This design was run with modified .lib files in place of the original ASAP7 PDK's. Gate delays, capacitances and power were changed (see the excerpt below), so these are not the results of the original ASAP7. The PDK's .lef, .gds and wire RC files are unchanged.

<file path="config.mk">
export PLATFORM = asap7
export DESIGN_NAME = mmio_bus_controller
export DESIGN_NICKNAME = d
export VERILOG_FILES = /design/src/rtl/mmio_pkg.sv /design/src/rtl/mmio_bus_controller_kp_ack.sv /design/src/rtl/mmio_bus_controller.sv
export SDC_FILE = /design/constraint.sdc
export NUM_CORES = 1
export LEC_CHECK = 0
export BC_NLDM_LIB_FILES = /design/modified/asap7sc7p5t_AO_RVT_FF_nldm_211120.lib /design/modified/asap7sc7p5t_INVBUF_RVT_FF_nldm_220122.lib /design/modified/asap7sc7p5t_OA_RVT_FF_nldm_211120.lib /design/modified/asap7sc7p5t_SIMPLE_RVT_FF_nldm_211120.lib /design/modified/asap7sc7p5t_SEQ_RVT_FF_nldm_220123.lib
export BUFFER_PORTS_ARGS = -buffer_cell BUFx4_ASAP7_75t_R
export CORE_UTILIZATION = 44
export CORNER = BC
export CTS_BUF_LIST = BUFx16f_ASAP7_75t_R
export DETAILED_ROUTE_END_ITERATION = 7
export PLACE_DENSITY = 0.91
export SLEW_MARGIN = 10
export SYNTH_ARGS = -nofsm -noshare
export SYNTH_HDL_FRONTEND = slang
export SYNTH_SLANG_ARGS = --single-unit
</file>
<file path="constraint.sdc">
# times in ps, capacitances in fF
create_clock -name clk -period 125 [get_ports clk]
set_input_delay 6.25 -clock clk [delete_from_list [all_inputs] [get_ports clk]]
set_output_delay 6.25 -clock clk [all_outputs]
set_load 1 [all_outputs]
</file>
<file path="src/rtl/mmio_pkg.sv">
// mmio_pkg: shared definitions for the bird CPU memory-mapped bus controller.
// Holds the address map, the value returned for unmapped reads, the
// read-region select encoding, the keypad acknowledge FSM states and the
// address decode helper used by the top level.
package mmio_pkg;

  localparam logic [15:0] RAM1_BASE    = 16'h0000;
  localparam logic [15:0] RAM1_END     = 16'hCFFF;
  localparam logic [15:0] KP_DATA_ADDR = 16'hD000;
  localparam logic [15:0] KP_STAT_ADDR = 16'hD001;
  localparam logic [15:0] SEG_ADDR     = 16'hD002;
  localparam logic [15:0] LED_ADDR     = 16'hD003;
  localparam logic [15:0] ERR_ADDR     = 16'hD004;
  localparam logic [15:0] RAM2_BASE    = 16'hF000;
  localparam logic [15:0] RAM2_END     = 16'hFFFF;
  localparam logic [15:0] UNMAPPED_VAL = 16'hF345;

  // Region addressed in a cycle; registered to steer the read-data mux
  // one cycle later. SEL_NONE doubles as "unmapped".
  typedef enum logic [2:0] {
    SEL_RAM  = 3'd0,
    SEL_KPD  = 3'd1,
    SEL_KPS  = 3'd2,
    SEL_SEG  = 3'd3,
    SEL_LED  = 3'd4,
    SEL_ERR  = 3'd5,
    SEL_NONE = 3'd6
  } sel_e;

  typedef enum logic {
    KP_IDLE  = 1'b0,
    KP_ACKED = 1'b1
  } kp_state_e;

  // Inclusive window test written as an offset compare so it stays correct
  // (and free of always-true comparisons) for a window starting at zero.
  function automatic logic in_window(input logic [15:0] addr,
                                     input logic [15:0] base,
                                     input logic [15:0] last);
    logic [15:0] offset;
    offset = addr - base;
    return offset <= (last - base);
  endfunction

  function automatic sel_e decode_addr(input logic [15:0] addr);
    sel_e sel;
    if (in_window(addr, RAM1_BASE, RAM1_END) ||
        in_window(addr, RAM2_BASE, RAM2_END)) sel = SEL_RAM;
    else if (addr == KP_DATA_ADDR)           sel = SEL_KPD;
    else if (addr == KP_STAT_ADDR)           sel = SEL_KPS;
    else if (addr == SEG_ADDR)               sel = SEL_SEG;
    else if (addr == LED_ADDR)               sel = SEL_LED;
    else if (addr == ERR_ADDR)               sel = SEL_ERR;
    else                                     sel = SEL_NONE;
    return sel;
  endfunction

endpackage

</file>
<file path="src/rtl/mmio_bus_controller_kp_ack.sv">
// kp_ack_fsm: keypad acknowledge one-shot.
// A read of the keypad data register raises o_kp_ack for exactly one cycle;
// the FSM then waits until the CPU addresses something else before it can
// acknowledge again, so a held read consumes a single key.
// Ports:
//   clk, rst_n       clock, asynchronous active-low reset
//   i_kp_data_hit    cpu_addr equals the keypad data register this cycle
//   i_cpu_we         CPU write strobe (writes never acknowledge)
//   o_kp_ack         registered one-cycle key-consume pulse
module kp_ack_fsm
  import mmio_pkg::*;
(
  input  logic clk,
  input  logic rst_n,
  input  logic i_kp_data_hit,
  input  logic i_cpu_we,
  output logic o_kp_ack
);

  kp_state_e r_state;
  kp_state_e w_state_nxt;
  logic      r_ack;
  logic      w_ack_nxt;

  // NOTE: sequential state uses non-blocking assignments so every register
  // samples the pre-edge values of the others.
  always_ff @(posedge clk or negedge rst_n) begin
    if (!rst_n) begin
      r_state <= KP_IDLE;
      r_ack   <= 1'b0;
    end else begin
      r_state <= w_state_nxt;
      r_ack   <= w_ack_nxt;
    end
  end

  // NOTE: defaults first so no path through the case leaves an output
  // unassigned, which would infer a latch.
  always_comb begin
    w_state_nxt = r_state;
    w_ack_nxt   = 1'b0;
    case (r_state)
      KP_IDLE: begin
        if (i_kp_data_hit && !i_cpu_we) begin
          w_state_nxt = KP_ACKED;
          w_ack_nxt   = 1'b1;
        end
      end
      KP_ACKED: begin
        if (!i_kp_data_hit) w_state_nxt = KP_IDLE;
      end
      default: w_state_nxt = KP_IDLE;
    endcase
  end

  assign o_kp_ack = r_ack;

endmodule

</file>
<file path="src/rtl/mmio_bus_controller.sv">
// mmio_bus_controller: address decoder and sequencer between the bird CPU bus
// and the memory-mapped resources (two RAM windows, keypad, seven-segment
// register, LED register, bus-error register).
// Ports:
//   clk, rst_n        clock, asynchronous active-low reset
//   cpu_addr/wdata/we CPU access, valid in the cycle of the access
//   cpu_rdata         read data, one cycle after the address
//   mem_addr/wdata/we RAM request (mem_we is combinational)
//   mem_rdata         synchronous RAM read data
//   kp_data           keypad key code or status, chosen by kp_sel_status
//   kp_sel_status     1 = keypad drives status, 0 = key data
//   kp_ack            one-cycle key-consume pulse
//   seg_data, leds    output registers
//   bus_err           sticky unmapped/illegal access flag
module mmio_bus_controller
  import mmio_pkg::*;
(
  input  logic        clk,
  input  logic        rst_n,
  input  logic [15:0] cpu_addr,
  input  logic [15:0] cpu_wdata,
  input  logic        cpu_we,
  output logic [15:0] cpu_rdata,
  output logic [15:0] mem_addr,
  output logic [15:0] mem_wdata,
  output logic        mem_we,
  input  logic [15:0] mem_rdata,
  input  logic [3:0]  kp_data,
  output logic        kp_sel_status,
  output logic        kp_ack,
  output logic [15:0] seg_data,
  output logic [7:0]  leds,
  output logic        bus_err
);

  sel_e        w_sel;
  logic        w_kp_hit;
  logic        w_err_set;
  logic        w_err_clr;
  logic [15:0] w_rdata;

  sel_e        r_sel;
  // Low until the first address has been sampled after reset; keeps
  // cpu_rdata at zero rather than showing the unmapped value.
  logic        r_sel_vld;
  logic [3:0]  r_kp_q;
  logic [15:0] r_seg;
  logic [7:0]  r_leds;
  logic        r_bus_err;

  assign w_sel    = decode_addr(cpu_addr);
  assign w_kp_hit = (w_sel == SEL_KPD) || (w_sel == SEL_KPS);

  assign mem_addr  = cpu_addr;
  assign mem_wdata = cpu_wdata;
  assign mem_we    = cpu_we && (w_sel == SEL_RAM);

  assign kp_sel_status = (cpu_addr == KP_STAT_ADDR);

  // Keypad registers are read-only, so writing them is flagged like an
  // unmapped access. The set and clear sources never coincide because they
  // decode to different addresses.
  assign w_err_set = (w_sel == SEL_NONE) || (cpu_we && w_kp_hit);
  assign w_err_clr = cpu_we && (w_sel == SEL_ERR);

  always_ff @(posedge clk or negedge rst_n) begin
    if (!rst_n) begin
      r_sel     <= SEL_NONE;
      r_sel_vld <= 1'b0;
      r_kp_q    <= 4'h0;
      r_seg     <= 16'h0000;
      r_leds    <= 8'h00;
      r_bus_err <= 1'b0;
    end else begin
      r_sel     <= w_sel;
      r_sel_vld <= 1'b1;
      if (w_kp_hit) r_kp_q <= kp_data;
      if (cpu_we && (w_sel == SEL_SEG)) r_seg  <= cpu_wdata;
      if (cpu_we && (w_sel == SEL_LED)) r_leds <= cpu_wdata[7:0];
      r_bus_err <= w_err_set || (r_bus_err && !w_err_clr);
    end
  end

  // Register sources are read live in the data cycle; they only change at
  // the edge that ends that cycle, so a read sees the value before any write
  // issued alongside it.
  always_comb begin
    w_rdata = 16'h0000;
    if (r_sel_vld) begin
      case (r_sel)
        SEL_RAM:          w_rdata = mem_rdata;
        SEL_KPD, SEL_KPS: w_rdata = {12'h000, r_kp_q};
        SEL_SEG:          w_rdata = r_seg;
        SEL_LED:          w_rdata = {8'h00, r_leds};
        SEL_ERR:          w_rdata = {15'h0000, r_bus_err};
        default:          w_rdata = UNMAPPED_VAL;
      endcase
    end
  end

  assign cpu_rdata = w_rdata;
  assign seg_data  = r_seg;
  assign leds      = r_leds;
  assign bus_err   = r_bus_err;

  kp_ack_fsm u_kp_ack_fsm (
    .clk           (clk),
    .rst_n         (rst_n),
    .i_kp_data_hit (w_sel == SEL_KPD),
    .i_cpu_we      (cpu_we),
    .o_kp_ack      (kp_ack)
  );

endmodule

</file>
<file path="asap7_excerpts/config.mk">
# From asap7/config.mk (excerpt)
# The design's config.mk overrides what is set with ?=.
export DONT_USE_CELLS          = *x1p*_ASAP7* *xp*_ASAP7*
export DONT_USE_CELLS          += SDF* ICG*
export IO_PLACER_H             ?= M4
export IO_PLACER_V             ?= M5
export MIN_ROUTING_LAYER       ?= M2
export MIN_CLK_ROUTING_LAYER   ?= M4
export MAX_ROUTING_LAYER       ?= M7
</file>
<file path="asap7_excerpts/tech.lef">
# From asap7/lef/asap7_tech_1x_201209.lef (excerpt)
LAYER M2
  TYPE ROUTING ;
  DIRECTION HORIZONTAL ;
  WIDTH 0.018 ;
  PITCH 0.045 0.036 ;
END M2
LAYER M3
  TYPE ROUTING ;
  DIRECTION VERTICAL ;
  PITCH 0.036 ;
  WIDTH 0.018 ;
END M3
LAYER M4
  TYPE ROUTING ;
  DIRECTION HORIZONTAL ;
  PITCH 0.048 ;
  WIDTH 0.024 ;
END M4
LAYER M5
  TYPE ROUTING ;
  DIRECTION VERTICAL ;
  PITCH 0.048 ;
  WIDTH 0.024 ;
END M5
LAYER M6
  TYPE ROUTING ;
  DIRECTION HORIZONTAL ;
  PITCH 0.064 ;
  WIDTH 0.032 ;
END M6
LAYER M7
  TYPE ROUTING ;
  DIRECTION VERTICAL ;
  PITCH 0.064 ;
  WIDTH 0.032 ;
  TYPE ROUTING ;
  DIRECTION VERTICAL ;
END M7
# From asap7/lef/asap7sc7p5t_28_R_1x_220121a.lef (excerpt)
SITE asap7sc7p5t
  CLASS CORE ;
  SIZE 0.054 BY 0.270 ;
END asap7sc7p5t
</file>
<file path="asap7_excerpts/setRC.tcl">
# From asap7/setRC.tcl (excerpt)
# Resistance in kohm and capacitance in fF, per um of wire. Final timing uses extracted values instead.
set_layer_rc -layer M2 -resistance 4.62311E-02 -capacitance 1.84542E-01
set_layer_rc -layer M3 -resistance 3.63251E-02 -capacitance 1.53955E-01
set_layer_rc -layer M4 -resistance 2.03083E-02 -capacitance 1.89434E-01
set_layer_rc -layer M5 -resistance 1.93005E-02 -capacitance 1.71593E-01
set_layer_rc -layer M6 -resistance 1.18619E-02 -capacitance 1.76146E-01
set_layer_rc -layer M7 -resistance 1.25311E-02 -capacitance 1.47030E-01
set_wire_rc -signal -resistance 3.23151E-02 -capacitance 1.73323E-01
set_wire_rc -clock -resistance 5.13971E-02 -capacitance 1.44549E-01
</file>
<file path="asap7_excerpts/modified/cells.lib">
/* Modified .lib (not the original ASAP7 values) */
/* Excerpt of the modified library that the flow read. It holds, for a selection of cell families,
   the type with the most instances after synthesis. It also covers part of the worst setup path
   after synthesis. Some of that path's arcs have their delay table, with only the index points near
   the path's slews and loads. Of an arc's conditions, only those that set its delay on the path are
   kept. The other tables are samples, cut to their first index points. Units and nominal
   conditions, the same in each file, are given once. Everything else is left out. */
/* /design/modified/asap7sc7p5t_AO_RVT_FF_nldm_211120.lib (modified) */
library (asap7sc7p5t_AO_RVT_FF_nldm_211120) {
  delay_model : table_lookup;
  capacitive_load_unit (1,ff);
  leakage_power_unit : "1pW";
  time_unit : "1ps";
  voltage_unit : "1V";
  nom_voltage : 0.77;
  lu_table_template (delay_template_7x7_x1) {
    variable_1 : input_net_transition;
    variable_2 : total_output_net_capacitance;
  }
  cell (AO21x1_ASAP7_75t_R) {
    area : 0.08748;
    leakage_power () {
      value : 47.5688;
    }
    pin (Y) {
      direction : output;
      function : "(A1 * A2) + (B)";
      timing () {
        related_pin : "A1";
        timing_sense : positive_unate;
        timing_type : combinational;
        cell_rise (delay_template_7x7_x1) {
          index_1 ("5, 10");
          index_2 ("0.72, 1.44");
          values ( \
            "8.73691, 10.3487", \
            "9.35901, 10.9734" \
          );
        }
      }
    }
    pin (A1) {
      direction : input;
      capacitance : 0.620008;
      rise_capacitance : 0.620008;
      fall_capacitance : 0.611597;
    }
    pin (A2) {
      direction : input;
      capacitance : 0.634173;
      rise_capacitance : 0.634173;
      fall_capacitance : 0.634001;
    }
    pin (B) {
      direction : input;
      capacitance : 0.634463;
      rise_capacitance : 0.626818;
      fall_capacitance : 0.634463;
    }
  }
}
/* /design/modified/asap7sc7p5t_INVBUF_RVT_FF_nldm_220122.lib (modified) */
library (asap7sc7p5t_INVBUF_RVT_FF_nldm_211120) {
  lu_table_template (delay_template_7x7_x1) {
    variable_1 : input_net_transition;
    variable_2 : total_output_net_capacitance;
  }
  power_lut_template (power_template_7x7_x1) {
    variable_1 : input_transition_time;
    variable_2 : total_output_net_capacitance;
  }
  cell (BUFx2_ASAP7_75t_R) {
    area : 0.0729;
    leakage_power () {
      value : 72.1922;
    }
    pin (Y) {
      direction : output;
      function : "A";
      internal_power () {
        related_pin : "A";
        rise_power (power_template_7x7_x1) {
          index_1 ("5, 10");
          index_2 ("1.44, 2.88, 5.76");
          values ( \
            "0.250091, 0.261504, 0.273617", \
            "0.242605, 0.252543, 0.264075" \
          );
        }
      }
    }
    pin (A) {
      direction : input;
      capacitance : 0.444322;
      rise_capacitance : 0.444322;
      fall_capacitance : 0.444064;
    }
  }
  cell (BUFx6f_ASAP7_75t_R) {
    area : 0.1458;
    pin (Y) {
      direction : output;
      function : "A";
      timing () {
        related_pin : "A";
        timing_sense : positive_unate;
        timing_type : combinational;
        cell_fall (delay_template_7x7_x1) {
          index_1 ("5, 10, 20");
          index_2 ("5.76, 11.52");
          values ( \
            "9.96975, 12.0253", \
            "11.2381, 13.3087", \
            "13.5635, 15.5963" \
          );
        }
      }
    }
    pin (A) {
      direction : input;
      capacitance : 1.02653;
      rise_capacitance : 1.02653;
      fall_capacitance : 1.02381;
    }
  }
  cell (INVx1_ASAP7_75t_R) {
    area : 0.04374;
    leakage_power () {
      value : 24.4622;
    }
    pin (Y) {
      direction : output;
      function : "!A";
      timing () {
        related_pin : "A";
        timing_sense : negative_unate;
        timing_type : combinational;
        cell_rise (delay_template_7x7_x1) {
          index_1 ("5, 10, 20");
          index_2 ("0.72, 1.44, 2.88");
          values ( \
            "4.06697, 5.61338, 8.64149", \
            "5.22433, 6.9302, 9.94468", \
            "6.86221, 9.12813, 12.6987" \
          );
        }
      }
    }
    pin (A) {
      direction : input;
      capacitance : 0.485438;
      rise_capacitance : 0.485411;
      fall_capacitance : 0.485438;
    }
  }
}
/* /design/modified/asap7sc7p5t_OA_RVT_FF_nldm_211120.lib (modified) */
library (asap7sc7p5t_OA_RVT_FF_nldm_211120) {
  lu_table_template (delay_template_7x7_x1) {
    variable_1 : input_net_transition;
    variable_2 : total_output_net_capacitance;
  }
  power_lut_template (power_template_7x7_x1) {
    variable_1 : input_transition_time;
    variable_2 : total_output_net_capacitance;
  }
  cell (OA21x2_ASAP7_75t_R) {
    area : 0.10206;
    leakage_power () {
      value : 101.818;
    }
    pin (Y) {
      direction : output;
      function : "(A1 * B) + (A2 * B)";
      timing () {
        related_pin : "B";
        timing_sense : positive_unate;
        timing_type : combinational;
        when : "(A1 * !A2)";
        cell_rise (delay_template_7x7_x1) {
          index_1 ("5, 10, 20");
          index_2 ("1.44, 2.88");
          values ( \
            "12.4899, 14.4541", \
            "13.1968, 15.1598", \
            "14.5773, 16.5375" \
          );
        }
      }
      internal_power () {
        related_pin : "B";
        when : "(!A1 * A2)";
        rise_power (power_template_7x7_x1) {
          index_1 ("5, 10, 20");
          index_2 ("1.44, 2.88, 5.76");
          values ( \
            "0.229944, 0.240585, 0.252443", \
            "0.223696, 0.233631, 0.246119", \
            "0.218659, 0.225768, 0.230148" \
          );
        }
      }
    }
    pin (A1) {
      direction : input;
      capacitance : 0.457584;
      rise_capacitance : 0.451489;
      fall_capacitance : 0.457584;
    }
    pin (A2) {
      direction : input;
      capacitance : 0.479883;
      rise_capacitance : 0.479883;
      fall_capacitance : 0.479832;
    }
    pin (B) {
      direction : input;
      capacitance : 0.470878;
      rise_capacitance : 0.470878;
      fall_capacitance : 0.465646;
    }
  }
}
/* /design/modified/asap7sc7p5t_SIMPLE_RVT_FF_nldm_211120.lib (modified) */
library (asap7sc7p5t_SIMPLE_RVT_FF_nldm_250407) {
  lu_table_template (delay_template_7x7) {
    variable_1 : input_net_transition;
    variable_2 : total_output_net_capacitance;
  }
  cell (AND2x2_ASAP7_75t_R) {
    area : 0.08748;
    cell_leakage_power : 69.456;
    leakage_power () {
      value : 69.456;
    }
    pin (Y) {
      direction : output;
      function : "(A * B)";
      timing () {
        related_pin : "A";
        timing_sense : positive_unate;
        timing_type : combinational;
        cell_rise (delay_template_7x7) {
          index_1 ("5, 10, 20");
          index_2 ("1.44, 2.88");
          values ( \
            "16.5656, 19.4021", \
            "17.6713, 20.5051", \
            "19.6446, 22.4934" \
          );
        }
      }
    }
    pin (A) {
      direction : input;
      capacitance : 0.605114;
      rise_capacitance : 0.605114;
      fall_capacitance : 0.593033;
    }
    pin (B) {
      direction : input;
      capacitance : 0.617402;
      rise_capacitance : 0.616469;
      fall_capacitance : 0.617402;
    }
  }
  cell (NAND2x1_ASAP7_75t_R) {
    area : 0.08748;
    cell_leakage_power : 43.8137;
    leakage_power () {
      value : 43.8137;
    }
    pin (Y) {
      direction : output;
      function : "(!A) + (!B)";
      timing () {
        related_pin : "B";
        timing_sense : negative_unate;
        timing_type : combinational;
        cell_rise (delay_template_7x7) {
          index_1 ("5, 10");
          index_2 ("0.72, 1.44");
          values ( \
            "7.78701, 10.3901", \
            "9.75484, 12.3955" \
          );
        }
      }
    }
    pin (A) {
      direction : input;
      capacitance : 0.927923;
      rise_capacitance : 0.927923;
      fall_capacitance : 0.898967;
    }
    pin (B) {
      direction : input;
      capacitance : 0.929273;
      rise_capacitance : 0.927888;
      fall_capacitance : 0.929273;
    }
  }
  cell (NOR2x1_ASAP7_75t_R) {
    area : 0.08748;
    cell_leakage_power : 37.6158;
    leakage_power () {
      value : 37.6158;
    }
    pin (Y) {
      direction : output;
      function : "(!A * !B)";
      timing () {
        related_pin : "A";
        timing_sense : negative_unate;
        timing_type : combinational;
        cell_rise (delay_template_7x7) {
          index_1 ("5, 10");
          index_2 ("0.72, 1.44, 2.88");
          values ( \
            "6.86443, 8.7756, 12.5136", \
            "8.09743, 10.0696, 13.8263" \
          );
        }
      }
    }
    pin (A) {
      direction : input;
      capacitance : 0.773502;
      rise_capacitance : 0.747452;
      fall_capacitance : 0.773502;
    }
    pin (B) {
      direction : input;
      capacitance : 0.783975;
      rise_capacitance : 0.783975;
      fall_capacitance : 0.782583;
    }
  }
  cell (OR3x1_ASAP7_75t_R) {
    area : 0.08748;
    cell_leakage_power : 50.2366;
    leakage_power () {
      value : 50.2366;
    }
    pin (Y) {
      direction : output;
      function : "(A) + (B) + (C)";
    }
    pin (A) {
      direction : input;
      capacitance : 0.522956;
      rise_capacitance : 0.522956;
      fall_capacitance : 0.521974;
    }
    pin (B) {
      direction : input;
      capacitance : 0.49055;
      rise_capacitance : 0.481168;
      fall_capacitance : 0.49055;
    }
    pin (C) {
      direction : input;
      capacitance : 0.517014;
      rise_capacitance : 0.50653;
      fall_capacitance : 0.517014;
    }
  }
  cell (OR4x1_ASAP7_75t_R) {
    area : 0.10206;
    pin (Y) {
      direction : output;
      function : "(A) + (B) + (C) + (D)";
      timing () {
        related_pin : "D";
        timing_sense : positive_unate;
        timing_type : combinational;
        cell_fall (delay_template_7x7) {
          index_1 ("5, 10");
          index_2 ("0.72, 1.44");
          values ( \
            "24.2035, 26.9373", \
            "24.9588, 27.6906" \
          );
        }
      }
    }
    pin (A) {
      direction : input;
      capacitance : 0.525544;
      rise_capacitance : 0.525544;
      fall_capacitance : 0.524304;
    }
    pin (B) {
      direction : input;
      capacitance : 0.490916;
      rise_capacitance : 0.481715;
      fall_capacitance : 0.490916;
    }
    pin (C) {
      direction : input;
      capacitance : 0.489867;
      rise_capacitance : 0.479733;
      fall_capacitance : 0.489867;
    }
    pin (D) {
      direction : input;
      capacitance : 0.504354;
      rise_capacitance : 0.493336;
      fall_capacitance : 0.504354;
    }
  }
  cell (OR5x1_ASAP7_75t_R) {
    area : 0.11664;
    pin (Y) {
      direction : output;
      function : "(A) + (B) + (C) + (D) + (E)";
      timing () {
        related_pin : "D";
        timing_sense : positive_unate;
        timing_type : combinational;
        cell_fall (delay_template_7x7) {
          index_1 ("10, 20");
          index_2 ("0.72, 1.44");
          values ( \
            "30.3514, 33.3691", \
            "31.922, 34.9397" \
          );
        }
      }
    }
    pin (A) {
      direction : input;
      capacitance : 0.453872;
      rise_capacitance : 0.453872;
      fall_capacitance : 0.452349;
    }
    pin (B) {
      direction : input;
      capacitance : 0.417982;
      rise_capacitance : 0.408867;
      fall_capacitance : 0.417982;
    }
    pin (C) {
      direction : input;
      capacitance : 0.416379;
      rise_capacitance : 0.406822;
      fall_capacitance : 0.416379;
    }
    pin (D) {
      direction : input;
      capacitance : 0.416704;
      rise_capacitance : 0.406404;
      fall_capacitance : 0.416704;
    }
    pin (E) {
      direction : input;
      capacitance : 0.449319;
      rise_capacitance : 0.438363;
      fall_capacitance : 0.449319;
    }
  }
  cell (TIEHIx1_ASAP7_75t_R) {
    area : 0.04374;
    cell_leakage_power : 0.432423;
    leakage_power () {
      value : 0.432423;
    }
    pin (H) {
      direction : output;
      function : "1";
    }
  }
  cell (XNOR2x2_ASAP7_75t_R) {
    area : 0.16038;
    cell_leakage_power : 163.627;
    leakage_power () {
      value : 163.627;
    }
    pin (Y) {
      direction : output;
      function : "(A * B) + (!A * !B)";
      timing () {
        related_pin : "A";
        timing_sense : non_unate;
        timing_type : combinational;
        cell_rise (delay_template_7x7) {
          index_1 ("5, 10, 20");
          index_2 ("1.44, 2.88, 5.76");
          values ( \
            "25.5044, 28.2933, 33.3004", \
            "26.9256, 29.7211, 34.7231", \
            "29.4129, 32.2048, 37.2198" \
          );
        }
      }
    }
    pin (A) {
      direction : input;
      capacitance : 0.995661;
      rise_capacitance : 0.989764;
      fall_capacitance : 0.995661;
    }
    pin (B) {
      direction : input;
      capacitance : 0.933193;
      rise_capacitance : 0.933193;
      fall_capacitance : 0.84476;
    }
  }
}
/* /design/modified/asap7sc7p5t_SEQ_RVT_FF_nldm_220123.lib (modified) */
library (asap7sc7p5t_SEQ_RVT_FF_nldm_220123) {
  lu_table_template (delay_template_7x7) {
    variable_1 : input_net_transition;
    variable_2 : total_output_net_capacitance;
  }
  power_lut_template (passive_power_template_7x1) {
    variable_1 : input_transition_time;
  }
  cell (DFFASRHQNx1_ASAP7_75t_R) {
    area : 0.37908;
    leakage_power () {
      value : 190.671;
    }
    pin (QN) {
      direction : output;
      function : "IQN";
      timing () {
        related_pin : "CLK";
        timing_sense : non_unate;
        timing_type : rising_edge;
        cell_rise (delay_template_7x7) {
          index_1 ("5, 10");
          index_2 ("0.72, 1.44");
          values ( \
            "29.5551, 32.3806", \
            "30.7672, 33.6008" \
          );
        }
      }
    }
    pin (CLK) {
      direction : input;
      capacitance : 0.467931;
      rise_capacitance : 0.467931;
      fall_capacitance : 0.467751;
      internal_power () {
        when : "(!D * !RESETN * !SETN * !QN)";
        rise_power (passive_power_template_7x1) {
          index_1 ("5, 10");
          values ( \
            "0.357915, 0.352736" \
          );
        }
      }
    }
    pin (D) {
      direction : input;
      capacitance : 0.579789;
      rise_capacitance : 0.579789;
      fall_capacitance : 0.577075;
    }
    pin (RESETN) {
      direction : input;
      capacitance : 0.746705;
      rise_capacitance : 0.746705;
      fall_capacitance : 0.744282;
    }
    pin (SETN) {
      direction : input;
      capacitance : 1.08295;
      rise_capacitance : 1.08076;
      fall_capacitance : 1.08295;
    }
    ff (IQN,IQNN) {
      clear : "!SETN";
      clocked_on : "CLK";
      next_state : "!D";
      preset : "!RESETN";
    }
  }
}
</file>
Results with the modified .lib:
# --- After elaboration in Yosys (flattened, before gate mapping) ---
# Cells that the tools add are included.
totals:
  reg_bits: 35
  in_bits: 55
  output_inout_bits: 76
  elab_cells: 56
op_classes:
  addsub: 1
  n_lt_le_gt_ge: 2
  eq_ne: 16
  n_mux: 12
  bitwise: 1
  n_reduce_logical: 16
op_table:
  columns: ["op", "count"]
  rows:
  - ["== test 16 bit (second input constant)", 5]
  - ["case mux 16 bit (5 select lines)", 1]
  - ["less-or-equal comparator 16 x 12 -> 1 bit (second input constant)", 1]
  - ["less-or-equal comparator 16 bit (second input constant)", 1]
  - ["2-to-1 mux 16 bit", 1]
  - ["subtractor 16 bit (second input constant)", 1]
  - ["== test 3 bit (second input constant)", 5]
  - ["== test 3 x 2 -> 1 bit (second input constant)", 4]
  - ["2-to-1 mux 3 bit", 4]
  - ["logical AND 1 bit", 7]
  - ["== test 3 x 1 -> 1 bit (second input constant)", 2]
  - ["logical NOT 3 bit", 2]
  - ["logical OR 1 bit", 4]
  - ["2-to-1 mux 2 bit", 2]
  - ["2-to-1 mux 1 bit", 3]
  - ["logical NOT 1 bit", 2]
  - ["case mux 1 bit (2 select lines)", 1]
  - ["OR reduction 2 bit", 1]
  - ["NOT 1 bit", 1]

# --- Logic depth before layout (Yosys ltp) ---
logic_depth:
  word_depth: 12
  mapped_depth: 7
  mapped_depth_nobuf: 5

# --- By module ---
# A second synthesis with hierarchy kept.
hier_totals:
  cells_unflattened: 305
  hier_area_um2: 37.689
by_module_without_submodules:
  columns: ["module", "instances", "cells_per_inst", "area_each_um2", "seq_area_each_um2"]
  rows:
  - ["mmio_bus_controller", 1, 297, 36.537, 12.510]
  - ["kp_ack_fsm", 1, 8, 1.152, 0.758]

# --- Worst setup path before layout ---
# OpenSTA, ideal clock, no wires.
synth_path:
  kind: "in2reg"
  start: "input port cpu_addr[9]"
  end: "register r_leds[4], in the netlist leds[4]"
  setup_ps: 11.6
  arrival_ps: 127.7
  required_ps: 113.4
  setup_slack_ps: -14.4
  stages: 7
  path_buffers: 2
  path_cell_list: "OR4x1 OR5x1 BUFx3 OR3x1 BUFx6f NAND2x1 OA21x2"
synth_via:
  elab_chain_cells: 9
  elab_cells_between_ends: 17
  classes_between: "add/sub (1); order compare (2); eq/ne (6); mux (6); reduce/logical (2)"
synth_lines:
  columns: ["item", "line", "rtl"]
  rows:
  - ["start: declaration", "mmio_bus_controller.sv:20", "input logic [15:0] cpu_addr,"]
  - ["branches (longest 6 deep; another with subtractor 16 bit)", null, null]
  - ["2-to-1 mux 3 bit (*)", "mmio_pkg.sv:47", "if (in_window(addr, RAM1_BASE, RAM1_END) ||"]
  - ["== test 3 bit (*)", "mmio_bus_controller.sv:79", "if (cpu_we && (w_sel == SEL_LED)) r_leds <= cpu_wdata[7:0];"]
  - ["logical AND 1 bit (*)", "mmio_bus_controller.sv:79", null]
  - ["end signal: assignment", "mmio_bus_controller.sv:79", null]
  - ["end: declaration", "mmio_bus_controller.sv:48", "logic [7:0] r_leds;"]
# Every way passes the cells marked *.
# A chain may end at the register's enable or synchronous reset.

# --- Worst setup path after layout ---
layout_path:
  start: "register r_sel[1]"
  end: "output port cpu_rdata[2]"
layout_via:
  elab_chain_cells: 4
  elab_cells_between_ends: 9
  classes_between: "eq/ne (5); mux (2); reduce/logical (2)"
layout_lines:
  columns: ["item", "line", "rtl"]
  rows:
  - ["start: declaration", "mmio_bus_controller.sv:42", "sel_e r_sel;"]
  - ["start signal: assignment", "mmio_bus_controller.sv:75", "r_sel <= w_sel;"]
  - ["== test 3 x 1 -> 1 bit / == test 3 x 2 -> 1 bit (equally long branches)", "mmio_bus_controller.sv:90", "case (r_sel)"]
  - ["OR reduction 2 bit", "mmio_bus_controller.sv:90", null]
  - ["case mux 16 bit (5 select lines) (*)", "mmio_bus_controller.sv:90", null]
  - ["2-to-1 mux 16 bit (*)", "mmio_bus_controller.sv:89", "if (r_sel_vld) begin"]
  - ["end: declaration", "mmio_bus_controller.sv:23", "output logic [15:0] cpu_rdata,"]
# Every way passes the cells marked *; elsewhere a longest branch is shown, timed or not.

# --- Use of the excerpt's cells after synthesis ---
synth_cells_by_type:
  columns: ["cell", "count", "total_area_um2"]
  rows:
  - ["BUFx2", 43, 3.135]
  - ["OA21x2", 39, 3.980]
  - ["INVx1", 38, 1.662]
  - ["DFFASRHQNx1", 35, 13.268]
  - ["NAND2x1", 28, 2.449]
  - ["NOR2x1", 19, 1.662]
  - ["AO21x1", 18, 1.575]
  - ["AND2x2", 14, 1.225]
  - ["OR3x1", 7, 0.612]
  - ["OR5x1", 4, 0.467]
  - ["OR4x1", 4, 0.408]
  - ["BUFx6f", 2, 0.292]
  - ["XNOR2x2", 1, 0.160]
  - ["TIEHIx1", 1, 0.044]
  - ["types not in the excerpt (14)", 30, 3.616]
  - ["total", 283, 34.555]

# --- Slew, load and delay along the worst setup path after synthesis ---
# OpenSTA, ideal clock, no wires.
synth_launch:
  kind: "in2reg"
  port_arrival_ps: 6.2
synth_arcs:
  columns: ["cell", "arc", "edge_in_out", "input_slew_ps", "fanout", "output_load_fF", "cell_delay_ps", "out_arrival_ps"]
  rows:
  - ["OR4x1", "D -> Y", "fall -> fall", 0.0, 2, 0.87, 24.0, 30.3]
  - ["OR5x1", "D -> Y", "fall -> fall", 10.2, 1, 0.53, 29.6, 59.9]
  - ["BUFx3", "A -> Y", "fall -> fall", 9.8, 6, 4.05, 12.3, 72.2]
  - ["OR3x1", "C -> Y", "fall -> fall", 7.5, 2, 1.95, 23.1, 95.3]
  - ["BUFx6f", "A -> Y", "fall -> fall", 13.8, 10, 6.47, 12.4, 107.7]
  - ["NAND2x1", "B -> Y", "fall -> rise", 6.8, 1, 0.47, 7.6, 115.2]
  - ["OA21x2", "B -> Y", "rise -> rise", 13.4, 1, 0.58, 12.5, 127.7]
synth_path_end:
  arrival_ps: 127.7
  required_ps: 113.4
  setup_slack_ps: -14.4

Results with the modified .lib:
==> impl_metrics.csv <==
group,metric,value,unit
outcome,run_status,"finished with violations",
outcome,violations,"setup timing",
yosys,synthAdderAreaFrac,0,%
power_and_ir_drop,leakage,36.1,nW
floorplanning,initial_core_util,45.4,%
yosys,synth_comb_area_leader,"simple AND/OR/NAND/NOR gates",
drt,wl_per_cell,1.92,um
yosys,ys_types,28,
placed_design,dp_hpwl,739,um
critical_path,critical_path_arrival,143,ps
global_route,gr-usage-all-layers,10.1,%
yosys,ys_seq_elements,35,
critical_path,path_class,"flop to output pin",
placed_design,dp_cells,492,
critical_path,reg2reg_depth,2,
clocking,cts_sinks,35,
yosys,synth_simple_gate_area_share,23.6,%
yosys,async_flop_share,100,%
drt,first_pass_iters,3,
drt,ant_nets,0,
yosys,synth-main-ff-cell,"DFFASRHQNx1",
clocking,cts_tree,"built",
yosys,synth_area,34.6,sq um
hold_path,hp-start,"cpu_wdata[6]",
timing,fin_skew,0.158,ps
timing,slew_headroom,83.6,%
clocking,numCtsBuffers,5,
timing,fin_crit,149,ps
drt,drt_iter0_drc,77,
critical_path,cp-start-kind,"flop",
clocking,cts-htree-levels,2,
drt,vias,3271,
drt,drt-vias-per-instance,6.13,
floorplanning,core,76.0,sq um
power_and_ir_drop,p_per_area,22200,nW/um^2
clocking,cts-root-buf,"BUFx16f",
yosys,synth_most_common_cell,"BUFx2",
critical_path,worstSetupEndpointType,"output pin",
finish,syn2layout_area_growth,67.7,%
timing,setup_viol,18,
yosys,synth_compound_area_share,21.4,%
floorplanning,die_y,10.9,um
floorplanning,row_count,32,
drt,wirelength,1020,um
timing,max_clock_freq,6700,MHz
placed_design,place_ws,-30.0,ps
hold_path,min_to,"seg_data[6]",
timing,worst_slack,-24.3,ps
placed_design,port-buffer-count,130,
power_and_ir_drop,ir_drop,8.66,mV
yosys,synth_area_leader_cell,"DFFASRHQNx1",
finish,drive_gt1_share,61.7,%
global_route,grt_pass1_vias,3179,
timing,fin_crit_sh,119,%
critical_path,r2r_start,"seg_data[10]",
power_and_ir_drop,power,0.00129,W
run,cap_viol_max_count,0,
critical_path,regToRegEndpoint,"seg_data[10]",
timing,rsz0062_at_grt,"true",
timing,worstMarginPinSlew,52.3,ps
placed_design,place.gp.congestion,0.566,
global_route,grt_max_degree,36,
finish,final_net_count,524,
clocking,clock_latency,22,ps
yosys,ys_warn_count,1,
yosys,yosys-top-cells-count,"BUFx2, OA21x2, INVx1",
yosys,synth_top_area_share,38.4,%
timing,hold_violations,0,
yosys,synthTopCellsByArea,"DFFASRHQNx1, OA21x2, BUFx2",
timing,tns,-324,ps
floorplanning,dieArea,118,sq um
hold_path,whs_path_depth,2,
clocking,clkTransAtPathRegs,6,ps
timing,drv_slew,0,
yosys,synth_xor_area_share,0.928,%
critical_path,ff2ff_setup_slack,44,ps
critical_path,cp.required,119,ps
global_route,grt.overflow.total,0,
finish,diodes,0,
yosys,netlist_instances,283,
hold_path,hold_path.class,"primary input to flop",
finish,finalNonFillerCells,534,
yosys,ys_seq_area_share,38.4,%
floorplanning,die_width,10.9,um
global_route,grt_pass1_wl,1550,um
drt,drc,0,
clocking,clock_path_buffers,2,
yosys,syn_area_per_cell,0.122,sq um
critical_path,crit_fanout,4,
floorplanning,io_pins,131,
-- metrics by stage --
| step | cell area [sq um] | hold WS, ps | util, % |
|---|---|---|---|
| 2_1_floorplan | 37.2 | -14.4 | - |
| 3_3_place_gp | 51.2 | 14.1 | 67.3 |
| 3_5_place_dp | 51.2 | 14.5 | 67.3 |
| 4_1_cts | 56.6 | 0.116 | 74.5 |
| 5_1_grt | 58.0 | 0.223 | 76.2 |
| 6_report | 58.0 | 0.678 | 76.2 |
-- area by class of cell --
class	count	area [sq um]
Inverter	38	1.68
Tap cell	64	1.87
Clock inverter	3	0.160
Sequential cell	35	13.3
Fill cell	293	18.1
Timing Repair Buffer	192	20.3
Tie cell	36	1.57
Multi-Input combinational cell	161	17.6
Clock buffer	5	1.60
-- cell families after synthesis --
logic type / after synthesis
other: 1
AO/OA/AOI/OAI: 70
XOR/XNOR: 2
buffers and inverters: 86
AND/OR/NAND/NOR: 89
flip-flops: 35
-- metal layers --
| layer | up-vias | wire (um) | GRT usage (%) |
|---|---|---|---|
| M4 | 66 | 106 | 3.34 |
| M5 | 0 | 52 | 4.13 |
| M2 | 1726 | 325 | 19.0 |
| M6 | 0 | 0 | 0 |
| M3 | 262 | 539 | 22.5 |
| M1 | 1217 | - | - |
| M7 | - | 0 | 0 |
-- sequential cells by signal, summed over array words and instances, names as in the netlist --
name                   cells
bus_err                    1
leds                       8
r_kp_q                     4
r_sel                      3
r_sel_vld                  1
seg_data                  16
u_kp_ack_fsm.o_kp_ack      1
u_kp_ack_fsm.r_state       1
-- cell usage in the layout, fill, tap and decap left out, types with 17 or more instances in the layout --
| cell | netlist | routed |
|---|---|---|
| OA21x2 | 39 | 39 |
| TIEHIx1 | 1 | 36 |
| BUFx6f | 2 | 17 |
| AO21x1 | 18 | 18 |
| NAND2x2 | 0 | 24 |
| NOR2x1 | 19 | 19 |
| BUFx4 | 0 | 108 |
| BUFx4f | 1 | 17 |
| INVx1 | 38 | 38 |
| DFFASRHQNx1 | 35 | 35 |
| BUFx3 | 2 | 25 |
| BUFx2 | 43 | 21 |
-- timing repair --
action,4_1_cts,5_1_grt
gates resized for setup,47,17
endpoints found under the setup margin,40,31
cloned,3,1
setup buffers,8,2
endpoints found under the hold margin,50,4
hold buffers,18,2
pin swaps,23,9
-- critical path: stages, from the launching register on --
cell and delay [ps]:
DFFASRHQNx1 35, XOR2x2 29, NAND2x2 15, OA21x2 14, OA21x2 12, NOR2x1 6, BUFx4f 10
-- how the worst max path moves through the flow --
stage,from,end,slack (ps),depth (start not counted)
2_1_floorplan,cpu_addr[5],leds[4],-13,7
3_3_place_gp,cpu_addr[9],seg_data[2],-28,7
3_5_place_dp,cpu_addr[9],seg_data[9],-30,7
4_1_cts,r_sel[1],cpu_rdata[2],-23,6
5_1_grt,r_sel[1],cpu_rdata[2],-26,6
6_report,r_sel[1],cpu_rdata[2],-24,6
-- power breakdown --
group          total, W  internal (W)  switching, W  leakage, nW
clock network  0.000574      0.000413      0.000161         1.41
logic          0.000349      0.000236      0.000112         30.4
registers      0.000364      0.000361    0.00000369         4.24
total           0.00129       0.00101      0.000277         36.1
(Power assumes the default switching activity.)
